## config.mk

```make
export PLATFORM = asap7
export DESIGN_NAME = rr_mux_arbiter_flat
export DESIGN_NICKNAME = d
export VERILOG_FILES = /design/src/rtl/rr_mux_arbiter_pkg.sv /design/src/rtl/rr_mux_arbiter_if.sv /design/src/rtl/rr_mux_arbiter_word_mux.sv /design/src/rtl/rr_mux_arbiter.sv /design/src/flat_wrapper.sv
export SDC_FILE = /design/constraint.sdc
export NUM_CORES = 1
export LEC_CHECK = 0
export ABC_AREA = 1
export BUFFER_PORTS_ARGS = -buffer_cell BUFx2_ASAP7_75t_R
export CAP_MARGIN = 20
export CELL_PAD_IN_SITES_DETAIL_PLACEMENT = 0
export CELL_PAD_IN_SITES_GLOBAL_PLACEMENT = 1
export CORE_MARGIN = 0.75
export CORE_UTILIZATION = 30
export CORNER = WC
export CTS_CLUSTER_DIAMETER = 10
export CTS_CLUSTER_SIZE = 24
export DETAILED_ROUTE_END_ITERATION = 8
export GPL_TIMING_DRIVEN = 0
export PLACE_DENSITY = 0.95
export SLEW_MARGIN = 25
export SYNTH_ARGS = -nofsm -noshare
export SYNTH_HDL_FRONTEND = slang
export SYNTH_SLANG_ARGS = --single-unit
```

## constraint.sdc

```tcl
# times in ps, capacitances in fF
create_clock -name clk -period 480 [get_ports clk]
set_clock_uncertainty 10 [all_clocks]
set_input_delay 24 -clock clk [delete_from_list [all_inputs] [get_ports clk]]
set_output_delay 24 -clock clk [all_outputs]
set_load 5 [all_outputs]
```

## src/rtl/rr_mux_arbiter_pkg.sv

```systemverilog
// arb_pkg: shared types and helpers for the round-robin mux arbiter.
//   arb_state_t  : FSM state encoding (IDLE / BUSY)
//   ARB_*_DEFAULT: default sizing used by the top and its interface
//   next_rr()    : rotating-priority winner search over up to 8 requesters
package arb_pkg;

  typedef enum logic {IDLE = 1'b0, BUSY = 1'b1} arb_state_t;

  localparam int ARB_N_DEFAULT     = 4;
  localparam int ARB_WIDTH_DEFAULT = 64;

  // First set bit of req searching ptr, ptr+1, ... mod n. Inputs are
  // zero-padded to 8 bits so one function serves every legal N.
  // Returns ptr when nothing is requested; callers gate on |req.
  function automatic logic [2:0] next_rr(input logic [7:0] req,
                                         input logic [2:0] ptr,
                                         input int n);
    logic [2:0] idx;
    logic       found;
    next_rr = ptr;
    found   = 1'b0;
    for (int k = 0; k < 8; k++) begin
      idx = 3'((int'(ptr) + k) % n);
      if (k < n && !found && req[idx]) begin
        next_rr = idx;
        found   = 1'b1;
      end
    end
  endfunction

endpackage

```

## src/rtl/rr_mux_arbiter_if.sv

```systemverilog
// rr_mux_arbiter_if: request/data/grant bundle between requesters and the
// arbiter.
//   req, data_in      : requester side -> arbiter
//   grant, sel        : registered ownership
//   out_data/out_valid: forwarded word of the current owner
//   expired           : forced-release pulse (hold-limit build only)
interface rr_mux_arbiter_if #(
  parameter int N     = 4,
  parameter int WIDTH = 64
);
  logic [N-1:0]         req;
  logic [N*WIDTH-1:0]   data_in;
  logic [N-1:0]         grant;
  logic [$clog2(N)-1:0] sel;
  logic [WIDTH-1:0]     out_data;
  logic                 out_valid;
  logic                 expired;

  modport master (output req, data_in,
                  input  grant, sel, out_data, out_valid, expired);
  modport slave  (input  req, data_in,
                  output grant, sel, out_data, out_valid, expired);
endinterface

```

## src/rtl/rr_mux_arbiter_word_mux.sv

```systemverilog
// word_mux_nto1: N:1 word multiplexer built as a binary tree of 2:1 cells.
//   sel      : binary index, LSB steers the level nearest the inputs
//   data_in  : flattened words, word i at [i*WIDTH +: WIDTH]
//   data_out : selected word
module word_mux_nto1 #(
  parameter int N     = 4,
  parameter int WIDTH = 64
) (
  input  logic [$clog2(N)-1:0] sel,
  input  logic [N*WIDTH-1:0]   data_in,
  output logic [WIDTH-1:0]     data_out
);
  localparam int L = $clog2(N);

  // Heap-ordered tree: node 1 is the root, leaves are nodes N..2N-1,
  // node k picks between children 2k (sel bit 0) and 2k+1 (sel bit 1).
  logic [WIDTH-1:0] node [1:2*N-1];

  for (genvar i = 0; i < N; i++) begin : g_leaf
    assign node[N+i] = data_in[i*WIDTH +: WIDTH];
  end

  for (genvar k = 1; k < N; k++) begin : g_cell
    localparam int D = $clog2(k + 1) - 1;  // depth of node k, root = 0
    assign node[k] = sel[L-1-D] ? node[2*k+1] : node[2*k];
  end

  assign data_out = node[1];
endmodule

```

## src/rtl/rr_mux_arbiter.sv

```systemverilog
// rr_mux_arbiter: round-robin owner selection for one shared WIDTH-bit path.
//   clk, reset : rising-edge clock, synchronous active-high reset
//   bus (slave): req/data_in in; grant/sel/out_data/out_valid/expired out
// Optional build macro ARB_HOLD_LIMIT_EN: evicts an owner after MAX_HOLD
// grant cycles when someone else is waiting; expired pulses on eviction.
//
// state | meaning
// IDLE  | no owner, grant=0, next edge grants the rotation winner
// BUSY  | grant[sel] owns the path until req[sel] drops (or eviction)
module rr_mux_arbiter
  import arb_pkg::*;
#(
  parameter int N        = ARB_N_DEFAULT,
  parameter int WIDTH    = ARB_WIDTH_DEFAULT,
  parameter int MAX_HOLD = 16
) (
  input logic             clk,
  input logic             reset,
  rr_mux_arbiter_if.slave bus
);
  localparam int SW = $clog2(N);

  arb_state_t    state_q, state_d;
  logic [N-1:0]  grant_q, grant_d;
  logic [SW-1:0] sel_q, sel_d;
  logic [SW-1:0] ptr_q, ptr_d;
  logic          expired_q, expired_d;
  logic [N-1:0]  others;
  logic [SW-1:0] win;
  logic          force_rel;
  logic [WIDTH-1:0] mux_word;

`ifdef ARB_HOLD_LIMIT_EN
  // Grant cycles left, loaded at grant; 0 means the owner has used MAX_HOLD.
  localparam int HW = (MAX_HOLD > 1) ? $clog2(MAX_HOLD) : 1;
  localparam logic [HW-1:0] HOLD_INIT = HW'(MAX_HOLD - 1);
  logic [HW-1:0] hold_q, hold_d;
`else
  wire unused_max_hold = |MAX_HOLD;
`endif

  function automatic logic [SW-1:0] pick(input logic [N-1:0] r,
                                         input logic [SW-1:0] p);
    logic [7:0] rp;
    logic [2:0] pp;
    rp = '0;
    pp = '0;
    rp[N-1:0]  = r;
    pp[SW-1:0] = p;
    return SW'(next_rr(rp, pp, N));
  endfunction

  always_comb begin
    state_d   = state_q;
    grant_d   = grant_q;
    sel_d     = sel_q;
    ptr_d     = ptr_q;
    expired_d = 1'b0;
    win       = '0;
    force_rel = 1'b0;
    // The owner's bit is masked so a handover never re-picks the owner.
    others    = bus.req & ~grant_q;
`ifdef ARB_HOLD_LIMIT_EN
    hold_d    = hold_q;
    force_rel = (state_q == BUSY) && bus.req[sel_q] && (hold_q == '0) && (|others);
`endif
    case (state_q)
      IDLE: begin
        if (|bus.req) begin
          win        = pick(bus.req, ptr_q);
          state_d    = BUSY;
          grant_d    = '0;
          grant_d[win] = 1'b1;
          sel_d      = win;
`ifdef ARB_HOLD_LIMIT_EN
          hold_d     = HOLD_INIT;
`endif
        end
      end
      BUSY: begin
        if (bus.req[sel_q] && !force_rel) begin
`ifdef ARB_HOLD_LIMIT_EN
          hold_d = (hold_q == '0) ? hold_q : hold_q - 1'b1;
`endif
        end else begin
          // Release (voluntary or evicted): rotate past the old owner.
          ptr_d     = sel_q + SW'(1);
          expired_d = force_rel;
`ifdef ARB_HOLD_LIMIT_EN
          hold_d    = HOLD_INIT;
`endif
          if (|others) begin
            win          = pick(others, sel_q + SW'(1));
            grant_d      = '0;
            grant_d[win] = 1'b1;
            sel_d        = win;
          end else begin
            state_d = IDLE;
            grant_d = '0;
          end
        end
      end
      default: state_d = IDLE;
    endcase
  end

  always_ff @(posedge clk) begin
    if (reset) begin
      state_q   <= IDLE;
      grant_q   <= '0;
      sel_q     <= '0;
      ptr_q     <= '0;
      expired_q <= 1'b0;
`ifdef ARB_HOLD_LIMIT_EN
      hold_q    <= HOLD_INIT;
`endif
    end else begin
      state_q   <= state_d;
      grant_q   <= grant_d;
      sel_q     <= sel_d;
      ptr_q     <= ptr_d;
      expired_q <= expired_d;
`ifdef ARB_HOLD_LIMIT_EN
      hold_q    <= hold_d;
`endif
    end
  end

  word_mux_nto1 #(.N(N), .WIDTH(WIDTH)) u_word_mux (
    .sel      (sel_q),
    .data_in  (bus.data_in),
    .data_out (mux_word)
  );

  assign bus.grant     = grant_q;
  assign bus.sel       = sel_q;
  assign bus.expired   = expired_q;
  assign bus.out_valid = (state_q == BUSY) && bus.req[sel_q];
  assign bus.out_data  = bus.out_valid ? mux_word : '0;

  always_ff @(posedge clk) begin
    if (!reset) begin
      assert ($onehot0(grant_q));
      if (state_q == BUSY) assert (grant_q[sel_q]);
    end
  end
endmodule

```

## src/flat_wrapper.sv

```systemverilog
// flat-port wrapper written by rule: the top's interface ports become plain ports
module rr_mux_arbiter_flat import arb_pkg::*;
#(
  parameter int N        = ARB_N_DEFAULT,
  parameter int WIDTH    = ARB_WIDTH_DEFAULT,
  parameter int MAX_HOLD = 16
)
  (clk, reset, bus_req, bus_data_in, bus_grant, bus_sel, bus_out_data, bus_out_valid, bus_expired);
  rr_mux_arbiter_if #(.N(N), .WIDTH(WIDTH)) bus_i ();
  input logic clk;
  input logic reset;
  input wire logic [$bits(bus_i.req)-1:0] bus_req;
  input wire logic [$bits(bus_i.data_in)-1:0] bus_data_in;
  output wire logic [$bits(bus_i.grant)-1:0] bus_grant;
  output wire logic [$bits(bus_i.sel)-1:0] bus_sel;
  output wire logic [$bits(bus_i.out_data)-1:0] bus_out_data;
  output wire logic [$bits(bus_i.out_valid)-1:0] bus_out_valid;
  output wire logic [$bits(bus_i.expired)-1:0] bus_expired;
  assign bus_i.req = bus_req;
  assign bus_i.data_in = bus_data_in;
  assign bus_grant = bus_i.grant;
  assign bus_sel = bus_i.sel;
  assign bus_out_data = bus_i.out_data;
  assign bus_out_valid = bus_i.out_valid;
  assign bus_expired = bus_i.expired;
  rr_mux_arbiter #(.N(N), .WIDTH(WIDTH), .MAX_HOLD(MAX_HOLD)) u_core (.clk(clk), .reset(reset), .bus(bus_i));
endmodule
```

==> out/summary.log, run 1 <==
[floorplan] vertical die dimension 15.4 um
[setup_path] critical path class reg -> out
[sta] Period Utilization, post-route 111%
[sta] transition time of the tightest slew-check pin 121 ps
[global_routing] pin count of the biggest net entering global routing 11
[layout] Nets 1175
[routing] Via-to-Cell Ratio 6.93
[setup_path] cells on worst reg2reg path 12
[pwr] overall power consumption 1.03 mW
[routing] M2 Wirelength 825 um
[cts] maximum clock path buffer count 2
[setup_path] arrival time of data at the critical path endpoint 496 ps
[routing] total wire length after detailed routing 2.33 mm
[routing] routed length on M3 1.02 mm
[placement] final weighted congestion of routability-driven global placement 0.613
[routing] first-pass iteration count of the detailed router 4
[sta] smallest setup slack after layout -50.4 ps
[min_path] Hold Path Sink u_core.bus.grant[1]
[synth] dominant synthesized flop cell DFFHQNx1
[run_status] violations in the final reports setup timing
[synth] post-synth top area share 57.8%
[synth] main combinational cell family by area after synthesis compound AO/OA/AOI/OAI gates
[layout] number of diodes 0
[layout] area growth from synthesis to layout 59.6%
[layout] share of post-route cells with drive strength above 1 84.3%
[synth] mapped cell area 58.0 um2
[synth] main area contributors after synthesis OA21x2 (58%), BUFx2 (5.9%), AOI21x1 (5.6%)
[synth] Netlist cell types 31
[setup_path] Startpoint Class flip-flop
[setup_path] top cell family by delay on the critical path buffers and inverters
[floorplan] floorplan core area 191 um2
[synth] xor and xnor fraction of the mapped netlist area 1.13%
[setup_path] endpoint of the worst register-to-register path u_core.bus.grant[3]
[setup_path] Setup crit end kind output port
[cts] CTS tree done
[synth] Simple-Gate Fraction of Synth Area 13.8%
[sta] setup repair after global routing missed its margin true
[cts] source-to-sink clock delay at the later pin of the worst-skew pair 68 ps
[setup_path] startpoint of the worst-slack reg-to-reg timing path u_core.bus.sel[0]
[setup_path] reg-to-reg setup timing slack -11 ps
[layout] Final Util 48.4%
[cts] Inserted Clock Buffers 3
[cts] TritonCTS Sinks 9
[min_path] Hold Startpoint reset
[setup_path] buffer and inverter count on the worst path 6
[global_routing] number of global-route vias before repair 6725
[cts] cell at the root of the clock tree BUFx4
[sta] hold slack final 21.6 ps
[run_status] status finished, violations left
[pwr] leakage 1490 nW
[synth] most frequent cell after synthesis OA21x2
[setup_path] Max FO, Critical Path 5
[sta] final hold vios 0
[sta] final total negative setup slack -2897 ps
[global_routing] all-layer global routing usage 11.5%
[global_routing] global-route congestion overflow total 0
[sta] shortest period the worst path allows 530 ps
[floorplan] floorplan row count 51
[synth] top cells by count, synth OA21x2 (328), BUFx2 (47), AOI21x1 (28)
[routing] Antenna Violating Nets Remaining 0
[synth] count of yosys warnings during synthesis 1
[synth] Yosys reg bits 9
[floorplan] Initial Utilization 30.3%
[floorplan] full die area 237 um2
[routing] # DRC 0
[cts] H-tree depth 1
[pwr] worst vdd rail ir drop 2.63 mV
[routing] Iteration-0 DRC Markers 67
[floorplan] I/O pin count 334
[sta] headroom to the max-slew limit 62.2%
[synth] cell type with the highest aggregate area in the netlist OA21x2
[synth] area fraction in compound gates after synthesis 69.2%
[pwr] PD cells 11200 nW/um2
[sta] final setup violating endpoints 68
[routing] routed length on M4 294 um
[routing] total via count after detailed routing 7028
[floorplan] horizontal die dimension 15.4 um
[routing] post-DR wirelength/cell 2.30 um
[min_path] Hold Path Depth 4
[cts] clock-pin transition on the worst setup and hold timing paths 23 ps
[global_routing] wire length of the first global-routing pass 3.57 mm
[placement] DPL Wire Length 1.87 mm
[sta] number of max-slew violations in the final report 0
[synth] Post-synth ARST share 0%
[synth] synthesized-area fraction occupied by adder cells 0%
[synth] Syn Inst Count 563
[synth] post-synthesis sequential area ratio 4.53%
[setup_path] Slowest-stage cell, CP DFFHQNx1
[placement] IO Port Bufs 328
[placement] cell count after placement 993
[flow_run] max cap viols 0
[synth] post-synthesis average cell area 0.103 um2
[sta] highest attainable clock frequency 1890 MHz
[setup_path] library cell appearing most often on the critical path BUFx12f
[setup_path] Slowest Stage Delay on Critical Path 80 ps
[synth] post-synth net total 825
[layout] filler-free cell count of the finished design 1014
[setup_path] Cell Chain, Critical Path BUFx6f -> BUFx12f -> AO21x1 -> AO21x1 -> NAND2x1 -> NAND2x2 -> INVx4 -> BUFx12f -> BUFx12f -> OA21x2 -> BUFx6f
[setup_path] data required time of the worst path 446 ps
[min_path] worst min-delay path category in -> reg
-- cell families after synthesis --
group,count (synthesis)
compound gates,387
xor+xnor,4
buf+inv,86
flops,9
other cells,1
simple gates,76
-- where the power goes --
part           switching [mW]  total [mW]  internal (mW)
Clock                 0.00649      0.0168         0.0103
Combinational           0.476       0.979          0.502
Sequential            0.00855      0.0386         0.0300
-- layout make-up --
cell class                 instances  area [um2]
buffer                            61        6.47
clock buffer                       4       0.379
fill                             987        98.6
inverter                          25        1.33
multi-input combinational        467        48.8
sequential                         9        2.62
tap                              102        2.97
tie                                1      0.0437
timing repair buffer             345        29.8
-- worst max path at each step --
stage                                  from          endpoint  cells after the start  slack [ps]
final                     u_core.bus.sel[0]  bus_out_data[34]                     11         -50
after floorplan           u_core.bus.sel[0]  bus_out_data[24]                     10          21
after global routing      u_core.bus.sel[0]  bus_out_data[35]                     11         -65
after detailed placement  u_core.bus.sel[0]  bus_out_data[35]                     11         -64
after global placement    u_core.bus.sel[0]  bus_out_data[35]                     11         -60
after CTS                 u_core.bus.sel[0]  bus_out_data[41]                     11         -54
-- per-layer routing --
| layer | global-route usage [%] | share of wire [%] |
|---|---|---|
| M2 | 25.3 | 35 |
| M3 | 21.6 | 44 |
| M4 | 4.11 | 13 |
| M5 | 5.37 | 8.4 |
| M6 | 0 | 0 |
| M7 | 0 | 0 |
-- metrics by stage --
step / cell area (um2) / setup slack (ps)
after floorplan: 58.0 / 21.3
final: 92.5 / -50.4
after CTS: 91.3 / -53.9
after global routing: 92.5 / -65.4
after global placement: 84.8 / -60.5
after detailed placement: 84.8 / -64.3
-- flip-flops by register name (all words and copies together), names as in the netlist --
| name | count |
|---|---|
| u_core.bus.grant | 4 |
| u_core.state_q | 1 |
| u_core.ptr_q | 2 |
| u_core.bus.sel | 2 |
-- worst min-delay path, delay by kind of cell --
family,cells,cell delay (ps)
compound gates,2,41
buf+inv,2,55
-- timing repair --
action / CTS / global route
hold endpoints to repair: 6 / 0
endpoints found under the setup margin: 66 / 71
gates cloned: 4 / 0
pin swaps: 7 / 2
setup buffers: 9 / 3
gates resized for setup: 169 / 28
hold buffers: 1 / 0
-- cells in the final DEF (no fill, tap or decap), types with 2 or more instances in the layout --
cell type,n
OA21x2,328
BUFx2,325
BUFx6f,50
AOI21x1,28
NAND2x1,25
NOR2x1,19
OAI21x1,18
INVx1,16
BUFx12f,14
BUFx3,13
AO21x1,11
DFFHQNx1,9
NAND2x2,6
AND2x2,6
INVx2,5
NOR3x1,5
NAND3x1,5
BUFx4f,5
NOR2x2,4
INVx4,3
AND3x1,3
BUFx4,3
XOR2x2,2
No activity file was read; power rests on OpenSTA's default activity.
==> run 2: changes to the inputs <==
BUFFER_PORTS_ARGS = default   (was -buffer_cell BUFx2_ASAP7_75t_R)
CORE_MARGIN = 2   (was 0.75)
CORE_UTILIZATION = 45   (was 30)
CTS_CLUSTER_DIAMETER = default   (was 10)
DONT_BUFFER_PORTS = 1   (was default)
==> run 2 against run 1 <==
  * The flow still finishes with violations (setup timing)
  * Critical path type unchanged
  * Cell count is 34% lower
  * Global-route usage shrank 0.11 points
  * Largest power group unchanged
  * Fmax grew 2.8%
  * Die area down 0.66%
  * Critical endpoint is now bus_out_data[60]
  * First-iteration DRC count rose by 120%
  * Critical path depth decreased by 1
  * Flip-flop and latch count did not move
  * Total power shrank 12%
  * Clock power about the same
==> out/summary.log, run 2 (synthesized netlist as in run 1, its figures left out) <==
[layout] Nets 852
[placement] Cell Area, Placed 60.3 um2
[routing] M2 Wirelength 624 um
[setup_path] critical path launch point u_core.bus.sel[0]
[floorplan] horizontal die dimension 15.3 um
[routing] Antenna Violating Nets Remaining 0
[floorplan] I/O pin count 334
[sta] transition time of the tightest slew-check pin 116 ps
[routing] first-pass iteration count of the detailed router 3
[layout] most frequent standard cell in the layout excluding fill and tap cells OA21x2
[cts] Inserted Clock Buffers 3
[floorplan] vertical die dimension 15.3 um
[floorplan] floorplan row count 41
[sta] setup repair after global routing missed its margin true
[run_status] violations in the final reports setup timing
[sta] number of max-slew violations in the final report 0
[cts] maximum clock path buffer count 2
[floorplan] full die area 236 um2
[setup_path] Slowest Stage Delay on Critical Path 80 ps
[setup_path] data required time of the worst path 446 ps
[layout] filler cell count 662
[setup_path] critical path class reg -> out
[sta] shortest period the worst path allows 516 ps
[setup_path] startpoint of the worst-slack reg-to-reg timing path u_core.bus.sel[0]
[routing] total via count after detailed routing 5745
[sta] smallest setup slack after layout -35.8 ps
[routing] routed length on M4 488 um
[setup_path] top cell family by delay on the critical path buffers and inverters
[min_path] Hold Path Sink u_core.bus.grant[3]
[layout] area of the multi-input gates 48.9 um2
[min_path] Hold Path Depth 4
[sta] Period Utilization, post-route 107%
[routing] Via-to-Cell Ratio 8.56
[setup_path] Startpoint Class flip-flop
[setup_path] Max FO, Critical Path 8
[pwr] PD cells 14200 nW/um2
[global_routing] number of global-route vias before repair 5287
[placement] final weighted congestion of routability-driven global placement 0.625
[setup_path] Slowest-stage cell, CP DFFHQNx1
[cts] source-to-sink clock delay at the later pin of the worst-skew pair 68 ps
[pwr] leakage 934 nW
[setup_path] endpoint of the worst register-to-register path u_core.bus.grant[2]
[setup_path] arrival time of data at the critical path endpoint 482 ps
[routing] Iteration-0 DRC Markers 148
[cts] clock-pin transition on the worst setup and hold timing paths 23 ps
[setup_path] library cell appearing most often on the critical path BUFx12f
[setup_path] cells on worst reg2reg path 13
[placement] Worst Setup Slack post-DPL -33.4 ps
[layout] max FFs per register 4
[run_status] status finished, violations left
[global_routing] wire length of the first global-routing pass 3.31 mm
[global_routing] pin count of the biggest net entering global routing 11
[sta] highest attainable clock frequency 1940 MHz
[cts] TritonCTS Sinks 9
[global_routing] all-layer global routing usage 11.4%
[setup_path] path length in cells of the critical path 10
[min_path] worst min-delay path category in -> reg
[sta] final setup violating endpoints 70
[cts] H-tree depth 1
[layout] most frequent cells in the layout OA21x2 (328), BUFx2 (52), AOI21x1 (28), NAND2x1 (25), NOR2x1 (19)
[routing] # DRC 0
[placement] IO Port Bufs 0
[cts] cell at the root of the clock tree BUFx4
[sta] headroom to the max-slew limit 63.8%
[floorplan] floorplan core area 125 um2
[floorplan] Initial Utilization 46.4%
[setup_path] buffer and inverter count on the worst path 5
[routing] post-DR wirelength/cell 3.64 um
[routing] routed length on M3 961 um
[global_routing] global-route congestion overflow total 0
[setup_path] reg-to-reg setup timing slack -28 ps
[cts] CTS tree done
[layout] share of post-route cells with drive strength above 1 75.7%
[flow_run] max cap viols 0
[layout] area growth from synthesis to layout 11.0%
[setup_path] Cell Chain, Critical Path BUFx6f -> BUFx12f -> AO21x1 -> AO21x1 -> NAND2x1 -> NAND2x1 -> INVx2 -> BUFx12f -> BUFx12f -> OA21x2
[layout] area used by sequential logic in the layout 2.62 um2
[layout] number of diodes 0
[sta] final total negative setup slack -1982 ps
[layout] Final Instance Area 64.3 um2
[routing] total wire length after detailed routing 2.44 mm
[min_path] Hold Startpoint reset
[setup_path] Setup crit end kind output port
[sta] final hold vios 0
[pwr] worst vdd rail ir drop 8.29 mV
[placement] DPL Wire Length 2.13 mm
[run 2: worst max-delay path by stage]
stage                        to  slack, ps
6_report       bus_out_data[60]        -36
5_1_grt        bus_out_data[60]        -50
4_1_cts        bus_out_data[60]        -35
3_5_place_dp   bus_out_data[36]        -33
3_3_place_gp   bus_out_data[36]        -29
2_1_floorplan  bus_out_data[24]         21
[run 2: per-layer routing]
metal	vias to the layer above	track usage [%]	share of wire, %
M2	2835	19.7	26
M4	209	7.43	20
M1	2056	-	-
M3	645	20.9	39
M5	0	8.84	15
M6	0	0	0
M7	-	0	0
[run 2: area by class of cell]
type	instances	share of cell area, %
repair buffers	22	3.38
plain buffers	61	10.2
flip-flops and latches	9	4.08
well taps	82	3.72
clock buffers	4	0.589
multi-input cells	467	76.0
inverters	25	2.00
tie cells	1	0.0680
[run 2: tightest hold or removal path, stage by stage]
cell and delay (ps):
BUFx2 19, BUFx2 35, AO21x1 28, AOI21x1 11
[run 2: timing repair]
action                     4_1_cts  5_1_grt
setup buffers                    9        8
gates resized for setup         34       12
setup endpoints to repair       65       71
hold endpoints to repair         9        0
pin swaps                        3       17
hold buffers                     3        0
gates cloned                     2        0
[run 2: stage by stage]
step / cells / total power [mW] / hold WS [ps] / utilization, %
CTS: 663 / 0.886 / 20.2 / 50.7
detailed placement: 645 / 0.832 / 29.4 / 48.3
global placement: 645 / 0.820 / 28.9 / 48.3
floorplan: 563 / 0.760 / 27.2 / -
global route: 671 / 0.945 / 21.6 / 51.5
finish: 671 / 0.912 / 19.7 / 51.5
[run 2: where the power goes]
group	switching, mW	internal, mW	total (mW)
clock network	0.00620	0.0103	0.0165
registers	0.00863	0.0300	0.0387
logic	0.449	0.407	0.856
==> run 3: changes to the inputs <==
MAX_ROUTING_LAYER = M5   (was default)
==> run 3 against run 2 <==
  * Fmax grew 0.18%
  * Sequential power barely moved
  * Total power decreased by 1.2%
  * Hold slack worse by 0.067 ps
  * Highest routed layer unchanged
  * The flow still finishes with violations (setup timing)
  * Routed wire length shrank 0.33%
  * Utilization fell by 0.27 points
  * Cell count fell by 0.15%
  * Critical endpoint is now bus_out_data[57]
  * Global-route usage is 3.5 points higher
  * Clock-buffer cell count stayed put
==> out/summary.log, run 3 (synthesized netlist as in run 1, its figures left out) <==
[run_status] status finished, violations left
[run_status] violations in the final reports setup timing
[placement] IO Port Bufs 0
[sta] shortest period the worst path allows 515 ps
[placement] Cell Area, Placed 60.3 um2
[placement] DPL Wire Length 2.13 mm
[global_routing] M4 Resource Use GR 5.83%
[setup_path] Slowest Stage Delay on Critical Path 80 ps
[setup_path] Slowest-stage cell, CP DFFHQNx1
[cts] maximum clock path buffer count 2
[placement] Worst Setup Slack post-DPL -33.5 ps
[layout] most frequent standard cell in the layout excluding fill and tap cells OA21x2
[sta] transition time of the tightest slew-check pin 116 ps
[global_routing] all-layer global routing usage 14.9%
[layout] area growth from synthesis to layout 10.4%
[layout] share of post-route cells with drive strength above 1 75.3%
[cts] clock-pin transition on the worst setup and hold timing paths 23 ps
[layout] most frequent cells in the layout OA21x2 (328), BUFx2 (56), AOI21x1 (28), NAND2x1 (26), NOR2x1 (19)
[floorplan] horizontal die dimension 15.3 um
[global_routing] wire length of the first global-routing pass 3.31 mm
[global_routing] number of global-route vias before repair 5237
[min_path] worst min-delay path category in -> reg
[sta] setup repair after global routing missed its margin true
[cts] CTS tree done
[layout] max FFs per register 4
[floorplan] floorplan core area 125 um2
[routing] Via-to-Cell Ratio 8.59
[floorplan] full die area 236 um2
[layout] filler cell count 659
[global_routing] global-route congestion overflow total 0
[sta] highest attainable clock frequency 1940 MHz
[setup_path] buffer and inverter count on the worst path 5
[routing] total via count after detailed routing 5755
[global_routing] pin count of the biggest net entering global routing 11
[cts] source-to-sink clock delay at the later pin of the worst-skew pair 68 ps
[global_routing] GR Layer Usage M3 21.3%
[sta] smallest setup slack after layout -34.9 ps
[routing] post-DR wirelength/cell 3.63 um
[sta] final setup violating endpoints 70
[global_routing] fraction of M2 tracks used by global routing 21.1%
[setup_path] top cell family by delay on the critical path buffers and inverters
[placement] final weighted congestion of routability-driven global placement 0.695
[layout] Nets 851
[routing] Antenna Violating Nets Remaining 0
[setup_path] data required time of the worst path 446 ps
[setup_path] Max FO, Critical Path 8
[pwr] leakage 924 nW
[setup_path] reg-to-reg setup timing slack -22 ps
[routing] total wire length after detailed routing 2.43 mm
[setup_path] Cell Chain, Critical Path BUFx6f -> BUFx12f -> AO21x1 -> AO21x1 -> NAND2x1 -> NAND2x1 -> INVx2 -> BUFx12f -> BUFx12f -> OA21x2
[pwr] PD cells 14100 nW/um2
[cts] TritonCTS Sinks 9
[routing] first-pass iteration count of the detailed router 4
[floorplan] floorplan row count 41
[routing] Iteration-0 DRC Markers 135
[routing] # DRC 0
[cts] cell at the root of the clock tree BUFx4
[cts] Inserted Clock Buffers 3
[setup_path] critical path class reg -> out
[global_routing] most congested layer reported by global routing M3
[floorplan] Initial Utilization 46.4%
[sta] hold slack final 19.6 ps
[setup_path] Setup crit end kind output port
[cts] H-tree depth 1
[setup_path] library cell appearing most often on the critical path BUFx12f
[floorplan] vertical die dimension 15.3 um
[flow_run] max cap viols 0
[layout] Final Instance Area 64.0 um2
[setup_path] arrival time of data at the critical path endpoint 481 ps
[sta] final hold vios 0
[layout] number of diodes 0
[pwr] worst vdd rail ir drop 8.27 mV
[floorplan] I/O pin count 334
[sta] number of max-slew violations in the final report 0
[sta] Period Utilization, post-route 107%
[setup_path] Startpoint Class flip-flop
[sta] headroom to the max-slew limit 63.8%
-- run 3: changes by cell type in the layout (fill, tap and decap cells not counted) --
cell / change
BUFx3: -3
NAND2x1: +1
AND3x2: -1
BUFx2: +4
NAND2x2: -1
AND3x1: +1
BUFx6f: -2
-- run 3: power breakdown --
part	switching, mW	total [mW]	internal [mW]	leakage [nW]
combinational	0.445	0.846	0.400	892
sequential	0.00852	0.0385	0.0300	25.3
clock	0.00613	0.0164	0.0103	5.89
total	0.460	0.901	0.440	924
-- run 3: per-stage QoR --
step           TNS (ps)  instances  power, mW  utilization, %
2_1_floorplan         0        563      0.760               -
3_3_place_gp      -1013        645      0.820            48.3
3_5_place_dp      -1175        645      0.832            48.3
4_1_cts           -1920        663      0.886            50.7
5_1_grt           -3068        670      0.935            51.2
6_report          -1830        670      0.901            51.2
-- run 3: final timing paths --
check | cells past startpoint | start | end
setup reg to reg | 12 | u_core.bus.sel[0] | u_core.bus.grant[2]
setup / recovery | 10 | u_core.bus.sel[0] | bus_out_data[57]
hold / removal | 4 | reset | u_core.bus.grant[3]
hold reg to reg | 3 | u_core.state_q | u_core.bus.sel[1]
-- run 3: worst reg2reg max path: stages, from the launching register on --
cell and delay (ps):
DFFHQNx1 80, BUFx6f 38, BUFx2 45, XNOR2x2 61, OAI21x1 31, NAND2x1 39, AND2x4 42, OAI21x1 24
INVx1 21, OAI21x1 22, NOR2x1 30, NAND2x1 24, AOI21x1 19
-- run 3: what timing repair did --
action                                  in CTS  in global routing
hold buffers                                 3                  0
pin swaps                                    3                  4
endpoints found under the setup margin      65                 71
hold endpoints to repair                     9                  0
setup buffers                                9                  7
cloned                                       2                  0
resized for setup                           34                  6
-- run 3: layer usage --
metal	part of all wire, %	vias to the layer above	routed length, um
M7	0	-	0
M6	0	0	0
M5	15	0	361
M4	19	213	460
M3	40	659	961
M2	27	2829	648
M1	-	2054	-
-- run 3: cell type report --
type	count	area, um2	area share [%]
buffer	61	6.56	10.3
clock buffer	4	0.379	0.593
inverter	25	1.28	2.01
multi-input combinational	467	48.8	76.3
sequential	9	2.62	4.10
tap	82	2.39	3.74
tie	1	0.0437	0.0684
timing repair buffer	21	1.91	2.99
